**src/rtl/hamming_feed_seq.sv**
```systemverilog
// Feeds 40-bit garbler/evaluator words to a 5-bit/cycle Hamming accumulator and captures the session sum.
// Optional threshold compare output is built when HAMMING_FEED_THRESH_EN is defined.
module hamming_feed_seq #(
    parameter int CHUNK_W      = 5,
    parameter int WORD_CHUNKS  = 8,
    parameter int TOTAL_CHUNKS = 320,
    parameter int CNT_W        = 11
) (
    input  logic                           clk,
    input  logic                           rst,
    input  logic                           start,
    input  logic                           in_valid,
    output logic                           in_ready,
    input  logic [CHUNK_W*WORD_CHUNKS-1:0] g_word,
    input  logic [CHUNK_W*WORD_CHUNKS-1:0] e_word,
    output logic [CHUNK_W-1:0]             g_chunk,
    output logic [CHUNK_W-1:0]             e_chunk,
    output logic                           acc_rst,
    input  logic [CNT_W-1:0]               acc_o,
    output logic [CNT_W-1:0]               result,
    output logic                           result_valid,
    output logic                           busy
`ifdef HAMMING_FEED_THRESH_EN
    ,
    input  logic [CNT_W-1:0]               threshold,
    output logic                           match
`endif
);

    localparam int WORD_W = CHUNK_W * WORD_CHUNKS;
    localparam int WORDS  = TOTAL_CHUNKS / WORD_CHUNKS;

    localparam logic [8:0] LAST_CHUNK = 9'(TOTAL_CHUNKS - 1);
    localparam logic [5:0] WORDS_MAX  = 6'(WORDS);
    localparam logic [3:0] REM_FULL   = 4'(WORD_CHUNKS);

    typedef enum logic [1:0] {
        IDLE   = 2'd0,
        CLEAR  = 2'd1,
        STREAM = 2'd2,
        DONE   = 2'd3
    } state_t;

    state_t            state;
    logic [WORD_W-1:0] g_buf;
    logic [WORD_W-1:0] e_buf;
    logic [3:0]        rem;
    logic [8:0]        chunk_cnt;
    logic [5:0]        words_taken;

    logic chunk_live;
    logic take;
    logic last_chunk;

    assign chunk_live = (rem != 4'd0);
    assign in_ready   = (state == STREAM) && (words_taken < WORDS_MAX) && (rem <= 4'd1);
    assign take       = in_valid && in_ready;
    assign last_chunk = (state == STREAM) && chunk_live && (chunk_cnt == LAST_CHUNK);

    // An empty buffer drives equal zero chunks, which add nothing to the accumulator.
    assign g_chunk = chunk_live ? g_buf[CHUNK_W-1:0] : '0;
    assign e_chunk = chunk_live ? e_buf[CHUNK_W-1:0] : '0;

    assign acc_rst = rst | (state == CLEAR);
    assign busy    = (state == CLEAR) || (state == STREAM);

    // A word loaded while rem==1 replaces the shift of the chunk just consumed.
    always_ff @(posedge clk) begin
        if (take) begin
            g_buf <= g_word;
            e_buf <= e_word;
        end else if (chunk_live) begin
            g_buf <= g_buf >> CHUNK_W;
            e_buf <= e_buf >> CHUNK_W;
        end
    end

    always_ff @(posedge clk) begin
        if (rst) begin
            state        <= IDLE;
            rem          <= 4'd0;
            chunk_cnt    <= 9'd0;
            words_taken  <= 6'd0;
            result       <= '0;
            result_valid <= 1'b0;
`ifdef HAMMING_FEED_THRESH_EN
            match        <= 1'b0;
`endif
        end else begin
            case (state)
                IDLE, DONE: begin
                    if (start) begin
                        state        <= CLEAR;
                        rem          <= 4'd0;
                        chunk_cnt    <= 9'd0;
                        words_taken  <= 6'd0;
                        result_valid <= 1'b0;
`ifdef HAMMING_FEED_THRESH_EN
                        match        <= 1'b0;
`endif
                    end
                end
                CLEAR: begin
                    state <= STREAM;
                end
                STREAM: begin
                    if (take) begin
                        rem         <= REM_FULL;
                        words_taken <= words_taken + 6'd1;
                    end else if (chunk_live) begin
                        rem <= rem - 4'd1;
                    end
                    if (chunk_live) begin
                        chunk_cnt <= chunk_cnt + 9'd1;
                    end
                    // acc_o already includes the final chunk applied this cycle.
                    if (last_chunk) begin
                        result       <= acc_o;
                        result_valid <= 1'b1;
                        state        <= DONE;
`ifdef HAMMING_FEED_THRESH_EN
                        match        <= (acc_o <= threshold);
`endif
                    end
                end
                default: begin
                    state <= IDLE;
                end
            endcase
        end
    end

endmodule

```
**config.mk**
```make
export PLATFORM = asap7
export DESIGN_NAME = hamming_feed_seq
export DESIGN_NICKNAME = d
export VERILOG_FILES = /design/src/rtl/hamming_feed_seq.sv
export SDC_FILE = /design/constraint.sdc
export NUM_CORES = 1
export LEC_CHECK = 0
export BUFFER_PORTS_ARGS = -buffer_cell BUFx2_ASAP7_75t_R
export CORE_ASPECT_RATIO = 1.2
export CORE_MARGIN = 1
export CORE_UTILIZATION = 38
export CORNER = WC
export CTS_CLUSTER_SIZE = 20
export DETAILED_ROUTE_END_ITERATION = 6
export PLACE_DENSITY = 0.63
export SYNTH_ARGS = -nofsm -noshare
export SYNTH_HDL_FRONTEND = slang
export SYNTH_SLANG_ARGS = --single-unit
```
**constraint.sdc**
```tcl
# times in ps, capacitances in fF
create_clock -name clk -period 460 [get_ports clk]
set_clock_uncertainty 15 [all_clocks]
set_input_delay 69 -clock clk [delete_from_list [all_inputs] [get_ports clk]]
set_output_delay 69 -clock clk [all_outputs]
set_load 0.5 [all_outputs]
```
==> impl_summary.log, run 1 <==
INFO  metric hold_path.startpoint = acc_o[9]
INFO  metric yosys.cell_types.count = 28
INFO  metric drt_iter0_markers = roughly 110
INFO  metric cp_slowest_cell = DFFHQNx1_ASAP7_75t_R
INFO  metric final_cells = between 900 and 1000
INFO  metric worstPathCellList = AND4x2 -> BUFx12f -> BUFx12f -> NOR2x2 -> BUFx3
INFO  metric total_routing_usage_gr = 0.0783
INFO  metric cts_buffers = 17
INFO  metric post-route-util = 0.544
INFO  metric cts_clk_pin_slew_worst_paths = 21 ps
INFO  metric vias = 5915
INFO  metric finalPower = 919 uW
INFO  metric dp.cells = 741
INFO  metric syn_inst = 540
INFO  metric grt_first_pass_wirelength = around 2700 microns
INFO  metric core_area = 199 sq um
INFO  metric async_flop_share = 0
INFO  metric max-cap-violations = 0
INFO  metric floorplan.initialDensity = 0.385
INFO  metric tns = -26.1 ps
INFO  metric whs_path_depth = 3
INFO  metric insertedDiodeCount = 0
INFO  metric cts_htree_levels = 4
INFO  metric post_drt_via_cell_ratio = 6.09
INFO  metric worst_pin_slew = around 130 ps
INFO  metric io_pins = 120
INFO  metric place.port_buffers = about 120
INFO  metric hold-worst-slack = 8.48 ps
INFO  metric yosys_register_bits = approximately 110
INFO  metric core.rowCount = 57
INFO  metric final.period_utilization = 1.01
INFO  metric worst_hold_path_type = in2reg
INFO  metric drt-wirelength-per-cell = 1.68 microns
INFO  metric r2r_cells = 6
INFO  metric final_cell_area = roughly 110 sq um
INFO  metric worst_r2r_endpoint = result[5]
INFO  metric grt_start_max_net_pins = 63
INFO  metric fmax = 2150 MHz
INFO  metric timing.critical_path.arrival = 381 ps
INFO  metric clk-insertion-delay-late = 121 ps
INFO  metric rr_startpoint = chunk_cnt[3]
INFO  metric final_nets = 939
INFO  metric area_delta_synth_final = 41.1%
INFO  metric endpoints_failing_setup = 10
INFO  metric final-hold-violation-count = 0
INFO  metric cpPeakStageDelay = around 83 ps
INFO  metric fin_ws = -4.64 ps
INFO  metric vdd_drop_max = 0.00262 V
INFO  metric clock_tree.buffer_depth = 2
INFO  metric drt_pass1_iterations = 4
INFO  metric wl_m2 = 641 microns
INFO  metric floorplan.die.width = approximately 15 microns
INFO  metric post_synth_instance_area = ~77 sq um
INFO  metric die_height = 17.5 microns
INFO  metric routed-wl-m3 = 806 microns
INFO  metric timing.slew.headroom = 0.590
INFO  metric run_status = finished, violations left
INFO  metric globalRouteOverflowTotal = 0
INFO  metric netlist.top_cell.by_area = DFFHQNx1_ASAP7_75t_R
INFO  metric powerDensity = 8510 mW/mm^2
INFO  metric setup_repair_after_global_routing_missed_its_margin = yes
INFO  metric final_period_minus_worst_setup_slack = 465 ps
INFO  metric static_leakage = roughly 1400 nW
INFO  metric regToRegSetupSlack = about 18 ps
INFO  metric fp.dieArea = 262 sq um
INFO  metric cts_tree = done
INFO  metric worst-endpoint-required = 376 ps
INFO  metric synth.area.top_cells = DFFHQNx1_ASAP7_75t_R 43%, AOI211x1_ASAP7_75t_R 16%, AO21x1_ASAP7_75t_R 9.1%, AND2x2_ASAP7_75t_R 7.4%, BUFx2_ASAP7_75t_R 4.1%
INFO  metric synth_fp_nets = 635
INFO  metric preCtsSetupSlack = between 20 and 25 ps
INFO  metric critical_path_peak_fanout = 5
INFO  metric routed-wl-m4 = between 100 and 150 microns
INFO  metric synth_area_per_cell = 0.142 sq um
INFO  metric vias_in_the_first_global_route = approximately 6000
INFO  metric dpl-instance-area = about 87 sq um
INFO  metric synthTopCellsByCount = 113 x DFFHQNx1_ASAP7_75t_R, 80 x AO21x1_ASAP7_75t_R, 72 x AOI211x1_ASAP7_75t_R
INFO  metric ys_flop_type = DFFHQNx1_ASAP7_75t_R
INFO  metric start_kind = register
INFO  metric setup.worst_path.start = rem[0]
INFO  metric violated_checks = setup timing
INFO  metric gp_congestion = around 0.55
INFO  metric synth.most_common_cell = DFFHQNx1_ASAP7_75t_R
INFO  metric cts_root_buffer = BUFx4_ASAP7_75t_R
INFO  metric crit_type = reg2out
INFO  metric yosys_warnings = 1
INFO  metric synth-seq-area-share = 0.431
INFO  metric number_of_remaining_drc_errors = 0
INFO  metric synth_top_cell_area_share = 0.431
INFO  metric fin_max_slew_vios = 0
INFO  metric postRouteAntennaNets = 0
INFO  metric cts_sinks = 113
INFO  metric holdPathEnd = result[9]
INFO  metric detailed_place_hpwl = 1080 microns
INFO  metric cp-end-kind = primary output
INFO  metric post_route_cells_drive_above_1_share = 0.554
INFO  metric critPathMostFrequentCell = BUFx12f_ASAP7_75t_R
INFO  metric wl = 1630 microns
-- metal layers --
metal	GRT usage	part of all wire	vias up
M7	0	0	-
M6	0	0	0
M5	0.0284	0.042	0
M4	0.0300	0.072	76
M3	0.160	0.49	265
M2	0.163	0.39	3094
M1	-	-	2480
-- sequential cells by signal, indices dropped and copies added, names as in the netlist --
name and cells:
result 11, chunk_cnt 9, words_taken 6, state 2
e_buf 40, g_buf 40, result_valid 1, rem 4
-- cells in the final DEF (no fill, tap or decap), types with 13 or more instances in the layout --
master	synthesis	layout
BUFx2_ASAP7_75t_R	43	322
DFFHQNx1_ASAP7_75t_R	113	113
AO21x1_ASAP7_75t_R	80	80
AOI211x1_ASAP7_75t_R	72	72
AND2x2_ASAP7_75t_R	65	65
INVx1_ASAP7_75t_R	31	31
BUFx10_ASAP7_75t_R	0	24
NAND2x1_ASAP7_75t_R	22	22
NOR2x1_ASAP7_75t_R	26	19
OA211x2_ASAP7_75t_R	16	16
AND3x1_ASAP7_75t_R	13	13
-- cell type report --
class                   count  area [sq um]
clock buffers              29          5.57
clock inverters             3         0.277
fillers                   946          90.6
inverters                  31          1.36
multi-input cells         339          38.1
flip-flops and latches    113          33.0
well taps                 114          3.32
repair buffers            342          26.4
-- power by group --
group | total (mW) | internal [mW] | leakage, nW | switching (mW)
clock network | 0.292 | 0.197 | 118 | 0.0949
registers | 0.433 | 0.382 | 333 | 0.0507
logic | 0.194 | 0.124 | 976 | 0.0692
-- logic make-up after synthesis --
family / Yosys count / share of synthesized area
AND/OR/NAND/NOR: 146 / 0.170
adder cells (fa/ha/maj): 1 / 0.00171
XOR/XNOR: 3 / 0.00629
buffers and inverters: 88 / 0.0773
flip-flops: 113 / 0.431
AO/OA/AOI/OAI: 189 / 0.315
-- repair_timing --
item | CTS | global route
endpoints found under the hold margin | 95 | 13
setup buffers | 16 | 7
endpoints found under the setup margin | 10 | 23
pin swaps | 1 | 2
resized for setup | 18 | 8
gates cloned | 1 | 0
hold buffers | 161 | 14
-- worst max path at each step --
stage / endpoint / depth (start not counted)
3_3_place_gp: result[5] / 6
6_report: g_chunk[0] / 5
3_5_place_dp: result[5] / 6
5_1_grt: g_chunk[0] / 5
2_1_floorplan: result[10] / 10
4_1_cts: g_chunk[0] / 5
-- critical path: cells and delay by family, from the launching register on --
kind	cells	cell delay, ps
buffers and inverters	3	92
flip-flops	1	83
AND/OR/NAND/NOR	2	81
Note: power is estimated with default switching activity, not from simulation.
==> run 2: changes to the inputs <==
SKIP_CTS_REPAIR_TIMING = 1   (was default)
==> run 2 against run 1 <==
Compared with the run above: the run ends with hold timing, setup timing unresolved; via count fell by 0.36%; first-iteration DRC count rose by 18%; final cell count fell by 0.21%; utilization fell by 0.16 points; cell area fell by 0.30%; total power fell by 0.25%; sequential cell count did not move; combinational power barely moved; critical path depth did not move; die area did not move; clock power barely moved; critical path type unchanged; largest cell class unchanged; highest routed layer unchanged.
==> impl_summary.log, run 2 (synthesis results as in run 1) <==
INFO  metric critical_path_depth = 5
INFO  metric cts_sinks = 113
INFO  metric cts_root_buffer = BUFx4_ASAP7_75t_R
INFO  metric fmax = 2130 MHz
INFO  metric timing.slew.headroom = 0.578
INFO  metric worst_hold_path_type = in2reg
INFO  metric drt_iter0_markers = between 100 and 150
INFO  metric vias_in_the_first_global_route = 5098
INFO  metric filler_cell_count = a little over 900
INFO  metric worst-endpoint-required = ~380 ps
INFO  metric preCtsSetupSlack = 23.9 ps
INFO  metric io_pins = 120
INFO  metric hold_path.startpoint = acc_o[0]
INFO  metric setup.worst_path.start = rem[1]
INFO  metric regToRegSetupSlack = about 12 ps
INFO  metric hold-worst-slack = -18.3 ps
INFO  metric final_period_minus_worst_setup_slack = 470 ps
INFO  metric wl = about 1600 microns
INFO  metric detailed_place_hpwl = 1080 microns
INFO  metric max-cap-violations = 0
INFO  metric cts_clk_pin_slew_worst_paths = ~21 ps
INFO  metric drt_pass1_iterations = 3
INFO  metric worst_pin_slew = 135 ps
INFO  metric cp_slowest_cell = DFFHQNx1_ASAP7_75t_R
INFO  metric place.port_buffers = 119
INFO  metric die_height = 17.5 microns
INFO  metric grt_first_pass_wirelength = 2390 microns
INFO  metric crit_type = reg2out
INFO  metric cts_htree_levels = 4
INFO  metric r2r_cells = 8
INFO  metric fin_max_slew_vios = 0
INFO  metric number_of_remaining_drc_errors = 0
INFO  metric endpoints_failing_setup = 10
INFO  metric rr_startpoint = rem[1]
INFO  metric wl_m2 = 639 microns
INFO  metric cts_buffers = 17
INFO  metric total_routing_usage_gr = 0.0705
INFO  metric commonest_non_fill_non_tap_cell_in_the_layout = BUFx2_ASAP7_75t_R
INFO  metric worst_path_dominant_cell_family = buffers and inverters
INFO  metric post_drt_via_cell_ratio = 6.08
INFO  metric clock_tree.buffer_depth = 2
INFO  metric critical_path_peak_fanout = 6
INFO  metric timing.critical_path.arrival = 386 ps
INFO  metric finalPower = 917 uW
INFO  metric final.period_utilization = 1.02
INFO  metric registers_with_the_most_flip_flops = e_buf x40, g_buf x40, result x11
INFO  metric static_leakage = 1430 nW
INFO  metric core.rowCount = 57
INFO  metric floorplan.initialDensity = 0.385
INFO  metric violated_checks = hold timing, setup timing
INFO  metric final_cell_mix = 318 x BUFx2_ASAP7_75t_R, 113 x DFFHQNx1_ASAP7_75t_R, 80 x AO21x1_ASAP7_75t_R, 72 x AOI211x1_ASAP7_75t_R, 65 x AND2x2_ASAP7_75t_R
INFO  metric post_route_cells_drive_above_1_share = 0.550
INFO  metric vias = 5894
INFO  metric worst-path-buf-inv = 3
INFO  metric run_status = finished, violations left
INFO  metric routed-wl-m3 = 788 microns
INFO  metric grt_start_max_net_pins = 63
INFO  metric cpPeakStageDelay = 83 ps
INFO  metric worst_r2r_endpoint = g_buf[11]
INFO  metric fin_ws = -10.4 ps
INFO  metric cp-end-kind = primary output
INFO  metric area_delta_synth_final = 40.7%
INFO  metric clk-insertion-delay-late = approximately 120 ps
INFO  metric floorplan.die.width = 15.0 microns
INFO  metric routed-wl-m4 = 115 microns
INFO  metric insertedDiodeCount = 0
INFO  metric postRouteAntennaNets = 0
INFO  metric vdd_drop_max = between 0.002 and 0.003 V
INFO  metric critPathMostFrequentCell = BUFx12f_ASAP7_75t_R
INFO  metric final-hold-violation-count = 11
INFO  metric gp_congestion = 0.552
INFO  metric cts_tree = done
INFO  metric core_area = 199 sq um
INFO  metric setup_repair_after_global_routing_missed_its_margin = yes
INFO  metric powerDensity = approximately 8500 mW/mm^2
INFO  metric drt-wirelength-per-cell = 1.66 microns
INFO  metric start_kind = register
INFO  metric globalRouteOverflowTotal = 0
INFO  metric worstPathCellList = AND4x2 -> BUFx12f -> BUFx12f -> NOR2x1 -> BUFx3
INFO  metric fp.dieArea = 262 sq um
INFO  metric final_nets = about 940
INFO  metric crit_end = g_chunk[1]
## run 2: cell count changes in the layout (fill, tap and decap cells not counted)
cell	previous run	this run
BUFx10_ASAP7_75t_R	24	23
BUFx2_ASAP7_75t_R	322	318
BUFx4_ASAP7_75t_R	2	4
BUFx6f_ASAP7_75t_R	4	5
NOR2x1_ASAP7_75t_R	19	22
NOR2x2_ASAP7_75t_R	8	5
## run 2: how the worst min path moves through the flow
stage	cells past startpoint	slack, ps	end
6_report	2	-18	result[0]
5_1_grt	2	-27	result[2]
4_1_cts	2	-39	e_buf[33]
3_5_place_dp	1	63	result_valid
3_3_place_gp	1	64	words_taken[5]
2_1_floorplan	1	60	result_valid
## run 2: final cells by class
class | instances | area [sq um] | share of cell area
Inverter | 31 | 1.36 | 0.0126
Timing Repair Buffer | 340 | 26.3 | 0.244
Multi-Input combinational cell | 339 | 37.9 | 0.352
Sequential cell | 113 | 33.0 | 0.306
Tap cell | 114 | 3.32 | 0.0309
Clock buffer | 29 | 5.57 | 0.0517
Clock inverter | 3 | 0.277 | 0.00257
## run 2: where the power goes
group | leakage [nW] | switching (mW) | internal, mW | total [mW]
Combinational | 974 | 0.0686 | 0.124 | 0.193
Sequential | 333 | 0.0496 | 0.382 | 0.432
Clock | 118 | 0.0946 | 0.197 | 0.292
Total | 1430 | 0.213 | 0.703 | 0.917
## run 2: metal layers
metal	track usage	part of all wire	up-vias
M1	-	-	2476
M2	0.145	0.40	3092
M3	0.136	0.49	255
M4	0.0345	0.072	71
M5	0.0314	0.039	0
M6	0	0	0
M7	0	0	-
## run 2: metrics by stage
| stage | hold slack [ps] | instance area (sq um) | util | TNS (ps) | std cells |
|---|---|---|---|---|---|
| after global routing | -26.6 | 108 | 0.542 | -202 | 969 |
| after global placement | 63.7 | 86.5 | 0.436 | 0 | 741 |
| after detailed placement | 63.3 | 86.5 | 0.436 | 0 | 741 |
| after CTS | -39.0 | 92.4 | 0.465 | -530 | 773 |
| after floorplan | 60.1 | 76.6 | - | -71.1 | 540 |
| final | -18.3 | 108 | 0.542 | -71.5 | 969 |
==> run 3: changes to the inputs <==
CELL_PAD_IN_SITES_DETAIL_PLACEMENT = 1   (was default)
CELL_PAD_IN_SITES_GLOBAL_PLACEMENT = 1   (was default)
PLACE_DENSITY = 0.76   (was 0.63)
==> run 3 against run 2 <==
Compared with the run above: die area did not move; hold slack got worse by 2.1 ps; non-clock buffer count rose by 17; sequential cell count did not move; via count rose by 4.6%; global-route usage rose by 0.54 points; highest routed layer unchanged; utilization rose by 0.91 points; setup slack got worse by 0.82 ps; critical path type unchanged; the run still ends with hold timing, setup timing unresolved; final cell count rose by 1.8%; cell area rose by 1.7%.
==> impl_summary.log, run 3 (synthesis results as in run 1) <==
INFO  metric run_status = finished, violations left
INFO  metric violated_checks = hold timing, setup timing
INFO  metric timing.critical_path.arrival = between 300 and 400 ps
INFO  metric r2r_cells = 6
INFO  metric setup_repair_after_global_routing_missed_its_margin = yes
INFO  metric routed-wl-m3 = 1070 microns
INFO  metric cp-end-kind = primary output
INFO  metric detailed_place_hpwl = 1150 microns
INFO  metric rr_startpoint = chunk_cnt[3]
INFO  metric total_routing_usage_gr = 0.0759
INFO  metric drt_pass1_iterations = 4
INFO  metric core.rowCount = 57
INFO  metric final_cells = 986
INFO  metric hold-worst-slack = -20.4 ps
INFO  metric worst-endpoint-required = ~380 ps
INFO  metric fin_ws = -11.2 ps
INFO  metric registers_with_the_most_flip_flops = e_buf x40, g_buf x40, result x11
INFO  metric final_nets = roughly 950
INFO  metric tns = -92.5 ps
INFO  metric static_leakage = 1470 nW
INFO  metric drt-wirelength-per-cell = 2.04 microns
INFO  metric timing.slew.headroom = 0.544
INFO  metric vias = between 6000 and 7000
INFO  metric cts_clk_pin_slew_worst_paths = 24 ps
INFO  metric total_area_of_multi_input_combinational_cells = about 38 sq um
INFO  metric post-route-util = 0.551
INFO  metric regToRegSetupSlack = ~14 ps
INFO  metric worst_pin_slew = between 100 and 150 ps
INFO  metric final_cell_mix = 330 x BUFx2_ASAP7_75t_R, 113 x DFFHQNx1_ASAP7_75t_R, 80 x AO21x1_ASAP7_75t_R, 72 x AOI211x1_ASAP7_75t_R, 65 x AND2x2_ASAP7_75t_R
INFO  metric whs_path_depth = 2
INFO  metric io_pins = 120
INFO  metric insertedDiodeCount = 0
INFO  metric worst_hold_path_type = in2reg
INFO  metric drt_iter0_markers = 156
INFO  metric hold_path.startpoint = acc_o[10]
INFO  metric postRouteAntennaNets = 0
INFO  metric filler_cell_count = ~1400
INFO  metric wl_m2 = ~730 microns
INFO  metric final-seq-area = between 30 and 40 sq um
INFO  metric final-hold-violation-count = 11
INFO  metric powerDensity = between 8000 and 9000 mW/mm^2
INFO  metric final_period_minus_worst_setup_slack = 471 ps
INFO  metric floorplan.initialDensity = 0.385
INFO  metric dp.cells = roughly 750
INFO  metric final_cell_area = 109 sq um
INFO  metric cts_tree = done
INFO  metric post_drt_via_cell_ratio = approximately 6.3
INFO  metric setup.worst_path.start = rem[0]
INFO  metric vdd_drop_max = 0.00361 V
INFO  metric core_area = 199 sq um
INFO  metric commonest_non_fill_non_tap_cell_in_the_layout = BUFx2_ASAP7_75t_R
INFO  metric clock_tree.buffer_depth = 2
INFO  metric endpoints_failing_setup = 10
INFO  metric number_of_remaining_drc_errors = 0
INFO  metric post_route_cells_drive_above_1_share = 0.555
INFO  metric place.port_buffers = 119
INFO  metric holdPathEnd = result[10]
INFO  metric max-cap-violations = 0
INFO  metric cts_htree_levels = 4
INFO  metric area_delta_synth_final = 43.0%
INFO  metric globalRouteOverflowTotal = 0
INFO  metric fp.dieArea = around 260 sq um
INFO  metric start_kind = register
INFO  metric cts_sinks = 113
INFO  metric floorplan.die.width = 15.0 microns
INFO  metric finalPower = 958 uW
INFO  metric preCtsSetupSlack = 17.8 ps
INFO  metric clk-insertion-delay-late = 124 ps
INFO  metric routed-wl-m4 = 116 microns
INFO  metric cts_root_buffer = BUFx4_ASAP7_75t_R
INFO  metric critical_path_peak_fanout = 6
INFO  metric grt_start_max_net_pins = 55
INFO  metric dpl-instance-area = 86.9 sq um
INFO  metric cts_buffers = 17
INFO  metric wl = between 2000 and 2500 microns
INFO  metric fin_max_slew_vios = 0
INFO  metric die_height = 17.5 microns
INFO  metric fmax = approximately 2100 MHz
INFO  metric gp_congestion = 0.519
INFO  metric vias_in_the_first_global_route = 5451
INFO  metric final.period_utilization = 1.02
INFO  metric grt_first_pass_wirelength = 2570 microns
INFO  metric worst_r2r_endpoint = result[7]
INFO  metric crit_type = reg2out
[run 3: routing by layer]
| metal | track usage | vias to the layer above | part of all wire |
|---|---|---|---|
| M1 | - | 2510 | - |
| M2 | 0.154 | 3280 | 0.36 |
| M3 | 0.156 | 275 | 0.53 |
| M4 | 0.0283 | 98 | 0.058 |
| M5 | 0.0342 | 0 | 0.047 |
| M6 | 0 | 0 | 0 |
| M7 | 0 | - | 0 |
[run 3: power breakdown]
group | internal (mW) | switching (mW)
sequential | 0.382 | 0.0520
combinational | 0.125 | 0.0751
clock | 0.212 | 0.111
total | 0.718 | 0.238
[run 3: cell type report]
| cell class | instances | share of cell area |
|---|---|---|
| Clock buffer | 23 | 0.0505 |
| Clock inverter | 9 | 0.00826 |
| Inverter | 31 | 0.0124 |
| Multi-Input combinational cell | 339 | 0.345 |
| Sequential cell | 113 | 0.301 |
| Tap cell | 114 | 0.0304 |
| Timing Repair Buffer | 357 | 0.253 |
[run 3: worst max path at each step]
stage,to,depth (start not counted)
floorplan,result[10],10
global placement,result[4],6
detailed placement,result[8],6
CTS,g_chunk[0],5
global route,e_chunk[0],5
finish,e_chunk[1],5
[run 3: worst max-delay path, cell delays in order (launching register included)]
cell and delay (ps):
DFFHQNx1_ASAP7_75t_R 81, AND4x2_ASAP7_75t_R 64, BUFx6f_ASAP7_75t_R 38, BUFx16f_ASAP7_75t_R 32
NOR2x1_ASAP7_75t_R 15, BUFx3_ASAP7_75t_R 30
